### config.mk
export PLATFORM = asap7
export DESIGN_NAME = mem_port_arbiter
export DESIGN_NICKNAME = d
export VERILOG_FILES = /design/src/rtl/mem_port_arbiter.sv
export SDC_FILE = /design/constraint.sdc
export NUM_CORES = 1
export LEC_CHECK = 0
export BUFFER_PORTS_ARGS = -buffer_cell BUFx2_ASAP7_75t_R
export CORE_MARGIN = 3
export CORE_UTILIZATION = 45
export CORNER = WC
export DETAILED_ROUTE_END_ITERATION = 12
export GPL_TIMING_DRIVEN = 1
export MAX_ROUTING_LAYER = M5
export PLACE_DENSITY = 0.82
export SYNTH_ARGS = -nofsm -noshare
export SYNTH_HDL_FRONTEND = slang
export SYNTH_SLANG_ARGS = --single-unit
### constraint.sdc
# times in ps, capacitances in fF
create_clock -name clk -period 1080 [get_ports clk]
set_input_delay 54 -clock clk [delete_from_list [all_inputs] [get_ports clk]]
set_output_delay 54 -clock clk [all_outputs]
set_load 1 [all_outputs]
### src/rtl/mem_port_arbiter.sv
// mem_port_arbiter: shares one memory port between instruction fetch and data access with a bounded data-priority streak
module mem_port_arbiter #(
    parameter int unsigned MAX_DATA_STREAK = 4
) (
    input  logic        clk,
    input  logic        rst,
    input  logic        inst_read,
    input  logic [31:0] inst_addr,
    output logic        inst_resp,
    output logic [31:0] inst_rdata,
    input  logic        data_read,
    input  logic        data_write,
    input  logic [3:0]  data_mbe,
    input  logic [31:0] data_addr,
    input  logic [31:0] data_wdata,
    output logic        data_resp,
    output logic [31:0] data_rdata,
    output logic        mem_read,
    output logic        mem_write,
    output logic [3:0]  mem_mbe,
    output logic [31:0] mem_addr,
    output logic [31:0] mem_wdata,
    input  logic        mem_resp,
    input  logic [31:0] mem_rdata
);
    typedef enum logic [1:0] {IDLE, INST, DATA} state_t;
    state_t state, state_next;
    logic [3:0] streak;
    logic data_req, starving;
    always_comb begin
        data_req = data_read | data_write;
        starving = inst_read & (streak == 4'(MAX_DATA_STREAK));
    end
    always_ff @(posedge clk or negedge rst) begin
        if (!rst) begin
            state     <= IDLE;
            streak    <= '0;
            mem_read  <= 1'b0;
            mem_write <= 1'b0;
            mem_mbe   <= '0;
            mem_addr  <= '0;
            mem_wdata <= '0;
        end else begin
            state <= state_next;
            if (state == IDLE && state_next == INST) begin
                streak    <= '0;
                mem_read  <= 1'b1;
                mem_write <= 1'b0;
                mem_mbe   <= 4'b1111;
                mem_addr  <= inst_addr;
            end
            if (state == IDLE && state_next == DATA) begin
                if (inst_read && streak != 4'(MAX_DATA_STREAK))
                    streak <= streak + 4'd1;
                mem_read  <= ~data_write;
                mem_write <= data_write;
                mem_mbe   <= data_write ? data_mbe : 4'b1111;
                mem_addr  <= data_addr;
                mem_wdata <= data_wdata;
            end
            if (state != IDLE && mem_resp) begin
                mem_read  <= 1'b0;
                mem_write <= 1'b0;
            end
        end
    end
    always_comb begin
        state_next = state;
        if (state == IDLE)
            state_next = (data_req && !starving) ? DATA : inst_read ? INST : data_req ? DATA : IDLE;
        else if (mem_resp)
            state_next = IDLE;
    end
    always_comb begin
        inst_resp  = mem_resp & (state == INST);
        data_resp  = mem_resp & (state == DATA);
        inst_rdata = mem_rdata;
        data_rdata = mem_rdata;
    end
endmodule

==> results of run 1 <==
worst max-delay path, delay by kind of cell (launching register included):
kind	cells	cell delay, ps
and+or+nand+nor	1	136
AOI/OAI and AO/OA	2	202
buffers and inverters	2	128
DFF	1	115
metal layers:
metal / share of wire / routed length [um] / vias up
M1: - / - / 1612
M2: 0.29 / 505 / 2334
M3: 0.41 / 711 / 441
M4: 0.16 / 270 / 212
M5: 0.13 / 227 / 0
M6: 0 / 0 / 0
M7: 0 / 0 / -
report_power, final:
part	internal, uW	total, uW	switching [uW]
clock network	18.9	41.9	22.9
registers	109	120	11.0
logic	85.9	165	78.8
worst min-delay path by stage:
stage	cells past startpoint	to	from	slack, ps
3_3_place_gp	1	mem_wdata[5]$_DFFE_PN0P_	rst	92
3_5_place_dp	1	mem_wdata[5]$_DFFE_PN0P_	rst	93
4_1_cts	2	mem_addr[26]$_DFFE_PN0P_	data_addr[26]	0.07
5_1_grt	3	mem_wdata[7]$_DFFE_PN0P_	data_wdata[7]	0.008
6_report	2	mem_addr[31]$_DFFE_PN0P_	inst_addr[31]	3
2_1_floorplan	0	mem_addr[0]$_DFFE_PN0P_	rst	26
cells in the final DEF, fill, tap and decap left out:
| master | instances |
|---|---|
| AO21x2_ASAP7_75t_R | 2 |
| BUFx2_ASAP7_75t_R | 228 |
| OA211x2_ASAP7_75t_R | 1 |
| BUFx4_ASAP7_75t_R | 9 |
| XOR2x2_ASAP7_75t_R | 1 |
| OR4x1_ASAP7_75t_R | 1 |
| BUFx3_ASAP7_75t_R | 1 |
| INVx4_ASAP7_75t_R | 1 |
| OA21x2_ASAP7_75t_R | 4 |
| AO21x1_ASAP7_75t_R | 34 |
| INVx1_ASAP7_75t_R | 80 |
| AND5x1_ASAP7_75t_R | 2 |
| NAND2x1_ASAP7_75t_R | 4 |
| AO32x1_ASAP7_75t_R | 3 |
| AND2x4_ASAP7_75t_R | 1 |
| AO221x1_ASAP7_75t_R | 3 |
| DFFASRHQNx1_ASAP7_75t_R | 76 |
| AND3x1_ASAP7_75t_R | 37 |
| INVx5_ASAP7_75t_R | 1 |
| NOR2x1_ASAP7_75t_R | 2 |
| BUFx10_ASAP7_75t_R | 1 |
| TIEHIx1_ASAP7_75t_R | 76 |
| BUFx8_ASAP7_75t_R | 1 |
| INVx3_ASAP7_75t_R | 3 |
| OR3x1_ASAP7_75t_R | 3 |
| OR2x2_ASAP7_75t_R | 5 |
| AND2x2_ASAP7_75t_R | 4 |
| OA31x2_ASAP7_75t_R | 1 |
| AO222x2_ASAP7_75t_R | 29 |
| OA33x2_ASAP7_75t_R | 4 |
synthesized netlist by cell type, drive strengths merged:
master | n | area [um^2]
OA33 | 4 | 0.583
AND3 | 37 | 3.24
OA211 | 1 | 0.117
AND5 | 2 | 0.233
DFFASRHQN | 76 | 28.8
AO32 | 3 | 0.350
AND2 | 5 | 0.496
OR4 | 1 | 0.102
NOR2 | 2 | 0.175
AO21 | 36 | 3.18
OA31 | 1 | 0.219
BUF | 89 | 7.03
XOR2 | 1 | 0.160
OR3 | 3 | 0.262
AO221 | 3 | 0.437
NAND2 | 4 | 0.350
OR2 | 5 | 0.437
OA21 | 4 | 0.408
AO222 | 29 | 5.07
INV | 80 | 3.50
TIEHI | 1 | 0.0437
final cells by class:
class	count	share of cell area
inverters	80	0.0485
multi-input cells	141	0.219
repair buffers	229	0.231
flip-flops and latches	76	0.399
clock buffers	11	0.0180
tie cells	76	0.0460
clock inverters	5	0.00565
well taps	80	0.0323
through the flow:
stage / instance area [um^2] / util
6_report: 72.2 / 0.607
5_1_grt: 72.2 / 0.607
4_1_cts: 70.1 / 0.589
3_5_place_dp: 67.1 / 0.564
3_3_place_gp: 67.1 / 0.564
2_1_floorplan: 58.5 / -
timing repair:
action / in CTS / in global routing
endpoints found under the hold margin: 52 / 21
endpoints found under the setup margin: 0 / 0
hold buffers: 18 / 29
registers in the layout (all words and copies together), names as in the netlist:
signal,count
mem_addr,32
mem_wdata,32
mem_write,1
streak,4
mem_mbe,4
state,2
mem_read,1
cells by family (layout without fill, tap and decap cells):
logic type / after synthesis / in the layout / share of synthesized area
compound gates: 81 / 81 / 0.188
xor+xnor: 1 / 1 / 0.00291
buf+inv: 169 / 325 / 0.191
flops: 76 / 76 / 0.522
other cells: 1 / 76 / 0.000792
simple gates: 59 / 59 / 0.0959
==> flow_summary.toml, run 1 <==
[clocking]
postCtsSetupRepairBufs = 0
clk_path_buf_depth = 2
worst_skew_pair.late_latency_ps = 90
h_tree_lvl_count = 3
clk_sink_count = 76
clock_pin_slew_on_the_worst_setup_and_hold_paths_ps = 39
numCtsBuffers = 9
cts_tree = "done"
post_cts_resized = 0
cts_root_buf = "BUFx4_ASAP7_75t_R"

[sta]
timing_hold_violations_final = 0
timing.final.max_slew_violations = 0
relSlewSlack = 0.242
report.final.setup_viol = 0
postLayoutSetupSlackWorst_ps = 465
fin_crit_sh = 0.569
worst-slew-pin-transition_ps = 243
clock-skew-final_ps = 6.29
finalSetupTns_ps = 0
fin_hold_ws_ps = 2.98
max_freq_mhz = 1630
post-route-min-period_ps = 615
grt_setup_unrepaired = "false"

[global_route]
grt_max_degree = 43
global_route.usage.total = 0.0871
globalRoute.busiestLayer = "M2"
grt_use_m4 = 0.0429
grt_pass1_wl_um = 2390
m2_usage = 0.123
groute.layer.m3.usage = 0.118
grt_remaining_overflow = 0
vias_in_the_first_global_route = 4049

[routing]
firstDrtPassIters = 4
viasPerCell = 6.59
num_vias = 4599
wl_per_cell_um = 2.46
antenna_violating_nets_post_route = 0
drt_first_iter_violations = 124
drc = 0
total_detailed_routing_wirelength_um = 1720

[floorplanning]
floorplan.core_area_um2 = 119
starting_density_of_the_core = 0.464
chipHeight_um = 17.1
ioPinCount = 274
num_rows = 40
die-width_um = 17.1
area_of_the_die_um2 = 292

[setup_path]
worstSetupEndpointType = "flip-flop"
critPathMaxFanout = 42
max_stage_delay_ps = 144
worst_setup_path_endpoint = "mem_addr[26]$_DFFE_PN0P_"
reg2reg_slack_ps = 465
start_kind = "flip-flop"
timing.rr.end = "mem_addr[26]$_DFFE_PN0P_"
worst_r2r_path_depth = 5
worstReg2RegStart = "state[0]$_DFF_PN0_"
critPathSlowestCell = "OA211x2_ASAP7_75t_R"
type_of_the_worst_setup_path = "reg -> reg"
path_cells = "OA211x2 > NOR2x1 > BUFx2 > AO222x2 > BUFx2"
worstSetupStartpoint = "state[0]$_DFF_PN0_"
crit_arrival_ps = 677
cpMostUsedCell = "BUFx2_ASAP7_75t_R"
critical_path_required_ps = 1142

[synthesis]
netlist_instances = 387
synth-seq-area-share = 0.522
post_synth_num_cell_types = 25
netlist_area_um2 = 55.2
yosys_warnings = 1
syn-mean-instance-area_um2 = 0.143
synth-seq-cells = 76

[layout]
fin_nets = 751
sequential_cell_area_um2 = 28.8
insertedDiodeCount = 0
final_cell_count_no_fill = 698
layout-drive-gt1-share = 0.481
n_fill_cell = 618
syn2layout_area_growth_pct = 30.8
multi_input_gate_area_in_the_final_layout_um2 = 15.8

[placed_design]
portBuffers = 177
post-dp-hpwl_um = 1370
dpl_worst_slack_ps = 495
gp_congestion = 0.606
numPlacedInstances = 635

[pwr]
cellPowerDensity_mw_per_mm2 = 4540
ir_drop_mv = 2.09
leakagePower_uw = 0.646
total_power_uw = 327

[status]
status = "finished clean"

[worst_hold_path]
min_path_type = "in -> reg"

[flow_run]
drv.max_cap_violation_count = 0
Note: power is estimated with default switching activity, not from simulation.
==> inputs of run 2 (changes only) <==
--- a/config.mk
+++ b/config.mk
@@ -5,14 +5,15 @@
 export SDC_FILE = /design/constraint.sdc
 export NUM_CORES = 1
 export LEC_CHECK = 0
+export ABC_AREA = 1
 export BUFFER_PORTS_ARGS = -buffer_cell BUFx2_ASAP7_75t_R
 export CORE_MARGIN = 3
-export CORE_UTILIZATION = 45
+export CORE_UTILIZATION = 42
 export CORNER = WC
 export DETAILED_ROUTE_END_ITERATION = 12
 export GPL_TIMING_DRIVEN = 1
 export MAX_ROUTING_LAYER = M5
-export PLACE_DENSITY = 0.82
+export PLACE_DENSITY = 0.79
 export SYNTH_ARGS = -nofsm -noshare
 export SYNTH_HDL_FRONTEND = slang
 export SYNTH_SLANG_ARGS = --single-unit
==> constraint.sdc (replaced) <==
# times in ps, capacitances in fF
create_clock -name clk -period 525 [get_ports clk]
set_input_delay 26.25 -clock clk [delete_from_list [all_inputs] [get_ports clk]]
set_output_delay 26.25 -clock clk [all_outputs]
set_load 1 [all_outputs]
==> run 2 against run 1 <==
Effect of this change: clock skew decreased by 0.26 ps; non-clock buffer count increased by 165; largest power group unchanged; sequential power increased by 140%; total power increased to 2.5 times the previous value; largest cell class is now buffers; routed wire length increased by 19%; sequential cell count unchanged; combinational power increased to 2.7 times the previous value.
==> flow_summary.toml, run 2 <==
[sta]
relSlewSlack = 0.406
post-route-min-period_ps = 463
fin_crit_sh = 0.883
clock-skew-final_ps = 6.03
report.final.setup_viol = 0
finalSetupTns_ps = 0
worst-slew-pin-transition_ps = 190
grt_setup_unrepaired = "false"
max_freq_mhz = 2160
timing.final.max_slew_violations = 0
timing_hold_violations_final = 0

[global_route]
globalRoute.busiestLayer = "M2"
grt_max_degree = 51
global_route.usage.total = 0.0902
vias_in_the_first_global_route = 4962
grt_pass1_wl_um = 2810
groute.layer.m3.usage = 0.115
m2_usage = 0.142
grt_use_m4 = 0.0528
grt_remaining_overflow = 0

[layout]
sequential_cell_area_um2 = 28.8
syn2layout_area_growth_pct = 49.1
final_cell_count_no_fill = 974
layout.cells.most_common = "BUFx2_ASAP7_75t_R"
insertedDiodeCount = 0
largestRegisters = "mem_addr: 32 flops, mem_wdata: 32 flops"
multi_input_gate_area_in_the_final_layout_um2 = 21.4
fin_nets = 1021
n_fill_cell = 641
layout-drive-gt1-share = 0.511
highest_count_cells_in_the_layout_ignoring_fill_and_taps = "392 x BUFx2_ASAP7_75t_R, 112 x INVx1_ASAP7_75t_R, 76 x DFFASRHQNx1_ASAP7_75t_R, 76 x TIEHIx1_ASAP7_75t_R, 44 x NOR2x1_ASAP7_75t_R"

[pwr]
leakagePower_uw = 0.870
combPwrFrac = 0.543
cellInternalPower_uw = 504
p_sw_frac = 0.388
seqPwrFrac = 0.348
power.switching_uw = 321
cellPowerDensity_mw_per_mm2 = 8990
ir_drop_mv = 3.23
clockPowerShare = 0.109

[status]
status = "finished clean"

[routing]
drt_first_iter_violations = 73
drc = 0
wl_per_cell_um = 2.09
viasPerCell = 5.77
num_vias = 5622
antenna_violating_nets_post_route = 0
firstDrtPassIters = 4
total_detailed_routing_wirelength_um = 2040

[setup_path]
worst_r2r_path_depth = 8
critPathMaxFanout = 32
critPathSlowestCell = "DFFASRHQNx1_ASAP7_75t_R"
reg2reg_slack_ps = 62
timing.rr.end = "mem_mbe[2]$_DFFE_PN0P_"
type_of_the_worst_setup_path = "reg -> reg"
start_kind = "flip-flop"
path_cells = "NAND2x2 > INVx1 > NAND2x1 > OAI21x1 > BUFx3 > NOR2x1 > AOI21x1 > BUFx2"
cp_num_buf_inv = 3
max_stage_delay_ps = 123
critical_path.top_delay_family = "buffers and inverters"
crit_arrival_ps = 525
worstSetupEndpointType = "flip-flop"
critical_path_required_ps = 587
worstReg2RegStart = "streak[0]$_DFF_PN0_"

[clocking]
clk_sink_count = 76
post_cts_hold_buffer_count = 154
cts_tree = "done"
postCtsSetupRepairBufs = 0
cts_root_buf = "BUFx4_ASAP7_75t_R"
worst_skew_pair.late_latency_ps = 91
clk_path_buf_depth = 2
post_cts_resized = 0
clock_pin_slew_on_the_worst_setup_and_hold_paths_ps = 34
numCtsBuffers = 9
h_tree_lvl_count = 3

[placed_design]
gp_congestion = 0.654
numPlacedInstances = 751
portBuffers = 177
post-dp-hpwl_um = 1440

[synthesis]
yosysTopAreaCellShare = 0.468
netlist_area_um2 = 61.6
netlist_instances = 484
netlist_top_cells_count = "112 x INVx1_ASAP7_75t_R, 76 x DFFASRHQNx1_ASAP7_75t_R, 71 x BUFx2_ASAP7_75t_R"
yosys.area.top_type = "DFFASRHQNx1_ASAP7_75t_R"
async_flop_share = 1.00
ranking_of_synthesized_cells_by_area = "DFFASRHQNx1_ASAP7_75t_R 47%, BUFx2_ASAP7_75t_R 8.4%, AOI21x1_ASAP7_75t_R 8.0%"
yosysMostFrequentCell = "INVx1_ASAP7_75t_R"
synth_top_flop_cell = "DFFASRHQNx1_ASAP7_75t_R"
synth-seq-cells = 76
synth-seq-area-share = 0.468
yosys_warnings = 1
post_synth_num_cell_types = 20
syn-mean-instance-area_um2 = 0.127

[worst_hold_path]
hold_path.startpoint = "data_read"
hold_path_endpoint = "streak[1]$_DFF_PN0_"
whs_path_depth = 5
min_path_type = "in -> reg"

[floorplanning]
num_rows = 43
die-width_um = 18.1
starting_density_of_the_core = 0.440
floorplan.core_area_um2 = 140
ioPinCount = 274
chipHeight_um = 18.1
area_of_the_die_um2 = 328

[flow_run]
drv.max_cap_violation_count = 0
## run 2: changes by cell type in the layout (fill, tap and decap cells not counted), moves of 32 or more
cell,before,now
NOR2x1_ASAP7_75t_R,2,44
NAND2x1_ASAP7_75t_R,4,42
AND3x1_ASAP7_75t_R,37,3
AOI21x1_ASAP7_75t_R,0,42
BUFx2_ASAP7_75t_R,228,392
INVx1_ASAP7_75t_R,80,112
OAI21x1_ASAP7_75t_R,0,33
## run 2: metal layers
metal  vias to the layer above  wire length (um)
M7                           -                 0
M6                           0                 0
M5                           0               142
M4                         185               385
M3                         466               853
M2                        2871               654
M1                        2100                 -
## run 2: power by group through the flow
| stage | clock network, uW | logic (uW) | registers (uW) |
|---|---|---|---|
| floorplan | 0 | 285 | 282 |
| global placement | 0 | 382 | 288 |
| detailed placement | 0 | 389 | 288 |
| CTS | 92.5 | 440 | 286 |
| global route | 96.4 | 475 | 291 |
| finish | 90.0 | 449 | 287 |
## run 2: worst min-delay path, delay by kind of cell
family / cells / cell delay, ps
AND/OR/NAND/NOR: 2 / 40
buffers and inverters: 2 / 37
AO/OA/AOI/OAI: 1 / 17
## run 2: cell type report
cell class / instances / area share
timing repair buffer: 394 / 0.315
tie: 76 / 0.0362
tap: 86 / 0.0273
clock buffer: 16 / 0.0195
multi-input combinational: 211 / 0.233
inverter: 115 / 0.0553
sequential: 76 / 0.314
## run 2: cells by family after synthesis
logic type      count (synthesis)  synth area share
other cells                     1          0.000710
compound gates                113             0.206
simple gates                   98             0.142
buf+inv                       196             0.184
flops                          76             0.468
## run 2: how the worst max path moves through the flow
| stage | from | endpoint | slack (ps) | cells after the start |
|---|---|---|---|---|
| after floorplan | streak[0]$_DFF_PN0_ | mem_wdata[10]$_DFFE_PN0P_ | 147 | 7 |
| after global placement | streak[0]$_DFF_PN0_ | mem_mbe[0]$_DFFE_PN0P_ | 98 | 7 |
| after detailed placement | streak[0]$_DFF_PN0_ | mem_mbe[0]$_DFFE_PN0P_ | 87 | 7 |
| after CTS | streak[0]$_DFF_PN0_ | mem_mbe[0]$_DFFE_PN0P_ | 57 | 8 |
| after global routing | streak[0]$_DFF_PN0_ | mem_mbe[0]$_DFFE_PN0P_ | 39 | 8 |
| final | streak[0]$_DFF_PN0_ | mem_mbe[2]$_DFFE_PN0P_ | 62 | 8 |
## run 2: metrics by stage
step                      area, um^2   util  power (uW)  setup slack [ps]  hold slack [ps]
final                           91.8  0.657         826              61.6             4.53
after detailed placement        74.9  0.536         678              87.1             52.5
after global placement          74.9  0.536         670              98.1             52.5
after CTS                       88.0  0.629         818              57.4            -36.5
after global routing            91.8  0.657         862              38.8             2.13
after floorplan                 64.9      -         568               147            -2.00
==> inputs of run 3 (changes only) <==
--- a/config.mk
+++ b/config.mk
@@ -14,6 +14,8 @@
 export GPL_TIMING_DRIVEN = 1
 export MAX_ROUTING_LAYER = M5
 export PLACE_DENSITY = 0.79
+export RECOVER_POWER = 25
+export REMOVE_ABC_BUFFERS = 1
 export SYNTH_ARGS = -nofsm -noshare
 export SYNTH_HDL_FRONTEND = slang
 export SYNTH_SLANG_ARGS = --single-unit
==> run 3 against run 2 <==
Effect of this change: sequential share of layout area shrank 0.094 points; non-clock buffer count increased by 2; setup slack improved by 13 ps; fmax increased by 3.0%; sequential cell count unchanged; total power increased by 0.11%; critical path type unchanged; critical endpoint is now mem_addr[31]$_DFFE_PN0P_.
==> flow_summary.toml, run 3 (synthesis results as in run 2) <==
[floorplanning]
die-width_um = 18.1
starting_density_of_the_core = 0.440
ioPinCount = 274
chipHeight_um = 18.1
area_of_the_die_um2 = 328
num_rows = 43
floorplan.core_area_um2 = 140

[global_route]
grt_remaining_overflow = 0
global_route.usage.total = 0.0989
vias_in_the_first_global_route = 5348
grt_max_degree = 55
grt_pass1_wl_um = 3020

[setup_path]
worst_r2r_path_depth = 8
type_of_the_worst_setup_path = "reg -> reg"
critical_path_required_ps = 587
worstSetupEndpointType = "flip-flop"
critPathMaxFanout = 12
crit_arrival_ps = 512
start_kind = "flip-flop"

[sta]
clock-skew-final_ps = 5.48
fin_crit_sh = 0.857
worst-slew-pin-transition_ps = 305
grt_setup_unrepaired = "false"
finalSetupTns_ps = 0
post-route-min-period_ps = 450
timing.final.max_slew_violations = 0
relSlewSlack = 0.0481
max_freq_mhz = 2220
timing_hold_violations_final = 0
report.final.setup_viol = 0
fin_hold_ws_ps = 7.54

[worst_hold_path]
min_path_type = "in -> reg"
whs_path_depth = 5

[clocking]
worst_skew_pair.late_latency_ps = 91
post_cts_resized = 0
numCtsBuffers = 9
h_tree_lvl_count = 3
cts_tree = "done"
cts_root_buf = "BUFx4_ASAP7_75t_R"
post_cts_hold_buffer_count = 154
clk_sink_count = 76
postCtsSetupRepairBufs = 0
clock_pin_slew_on_the_worst_setup_and_hold_paths_ps = 34
clk_path_buf_depth = 2

[routing]
detailroute.wirelength.m4_um = 429
total_detailed_routing_wirelength_um = 2180
antenna_violating_nets_post_route = 0
num_vias = 5600
detailroute.wirelength.m3_um = 850
wl_per_cell_um = 2.23
drc = 0
route.layer.m2.wl_um = 653
topRoutingLayerUsed = "M5"
firstDrtPassIters = 4
drt_first_iter_violations = 140
viasPerCell = 5.74

[placed_design]
numPlacedInstances = 751
gp_congestion = 0.623
portBuffers = 177
post-dp-hpwl_um = 1640

[layout]
largestRegisters = "mem_addr: 32 flops, mem_wdata: 32 flops"
insertedDiodeCount = 0
highest_count_cells_in_the_layout_ignoring_fill_and_taps = "392 x BUFx2_ASAP7_75t_R, 112 x INVx1_ASAP7_75t_R, 76 x DFFASRHQNx1_ASAP7_75t_R, 76 x TIEHIx1_ASAP7_75t_R, 44 x NOR2x1_ASAP7_75t_R"
fin_nets = 1023
layout.cells.most_common = "BUFx2_ASAP7_75t_R"
layout-drive-gt1-share = 0.512
final_cell_count_no_fill = 976
syn2layout_area_growth_pct = 49.6
final_core_utilization = 0.659

[flow_run]
drv.max_cap_violation_count = 0

[status]
status = "finished clean"

[pwr]
leakagePower_uw = 0.875
ir_drop_mv = 3.47
cellPowerDensity_mw_per_mm2 = 8980
total_power_uw = 827
run 3: cell count changes in the layout (fill, tap and decap cells not counted), sizes merged:
cell  before  now
INV      115  117
run 3: worst paths after layout:
path                                           start                  endpoint  slack (ps)
worst max-delay path              state[0]$_DFF_PN0_  mem_addr[31]$_DFFE_PN0P_          75
worst min-delay path                       data_read       streak[1]$_DFF_PN0_           8
worst max register to register    state[0]$_DFF_PN0_  mem_addr[31]$_DFFE_PN0P_          75
worst min register to register  mem_read$_DFFE_PN0P_      mem_read$_DFFE_PN0P_          84
max in group asynchronous                        rst  mem_wdata[9]$_DFFE_PN0P_         302
min in group asynchronous                        rst  mem_addr[24]$_DFFE_PN0P_          41
run 3: power breakdown:
| part | total, uW | internal, uW | switching, uW |
|---|---|---|---|
| sequential | 287 | 237 | 49.8 |
| combinational | 446 | 221 | 224 |
| clock | 94.2 | 49.3 | 44.9 |
| total | 827 | 507 | 318 |
run 3: metal layers:
layer | vias to the layer above | track usage
M1 | 2104 | -
M2 | 2820 | 0.133
M3 | 439 | 0.120
M4 | 237 | 0.0794
M5 | 0 | 0.0513
M6 | 0 | -
M7 | - | -
run 3: per-stage QoR:
step / worst slack, ps / cell area (um^2)
CTS: 78.4 / 88.1
global placement: 121 / 75.0
detailed placement: 109 / 75.0
finish: 75.0 / 92.1
floorplan: -288 / 58.6
global route: 56.6 / 92.1
run 3: cell type report:
type,count,area [um^2]
clock buffer,14,1.75
clock inverter,2,0.160
fill,646,47.7
inverter,115,5.07
multi-input combinational,211,21.4
sequential,76,28.8
tap,86,2.51
tie,76,3.32
timing repair buffer,396,29.1
run 3: worst max-delay path, stage by stage (launching register included):
cell,delay (ps)
DFFASRHQNx1_ASAP7_75t_R,116
NAND2x2_ASAP7_75t_R,34
NOR2x1_ASAP7_75t_R,45
INVx2_ASAP7_75t_R,29
AOI21x1_ASAP7_75t_R,31
INVx2_ASAP7_75t_R,45
BUFx3_ASAP7_75t_R,61
OAI21x1_ASAP7_75t_R,24
BUFx2_ASAP7_75t_R,30
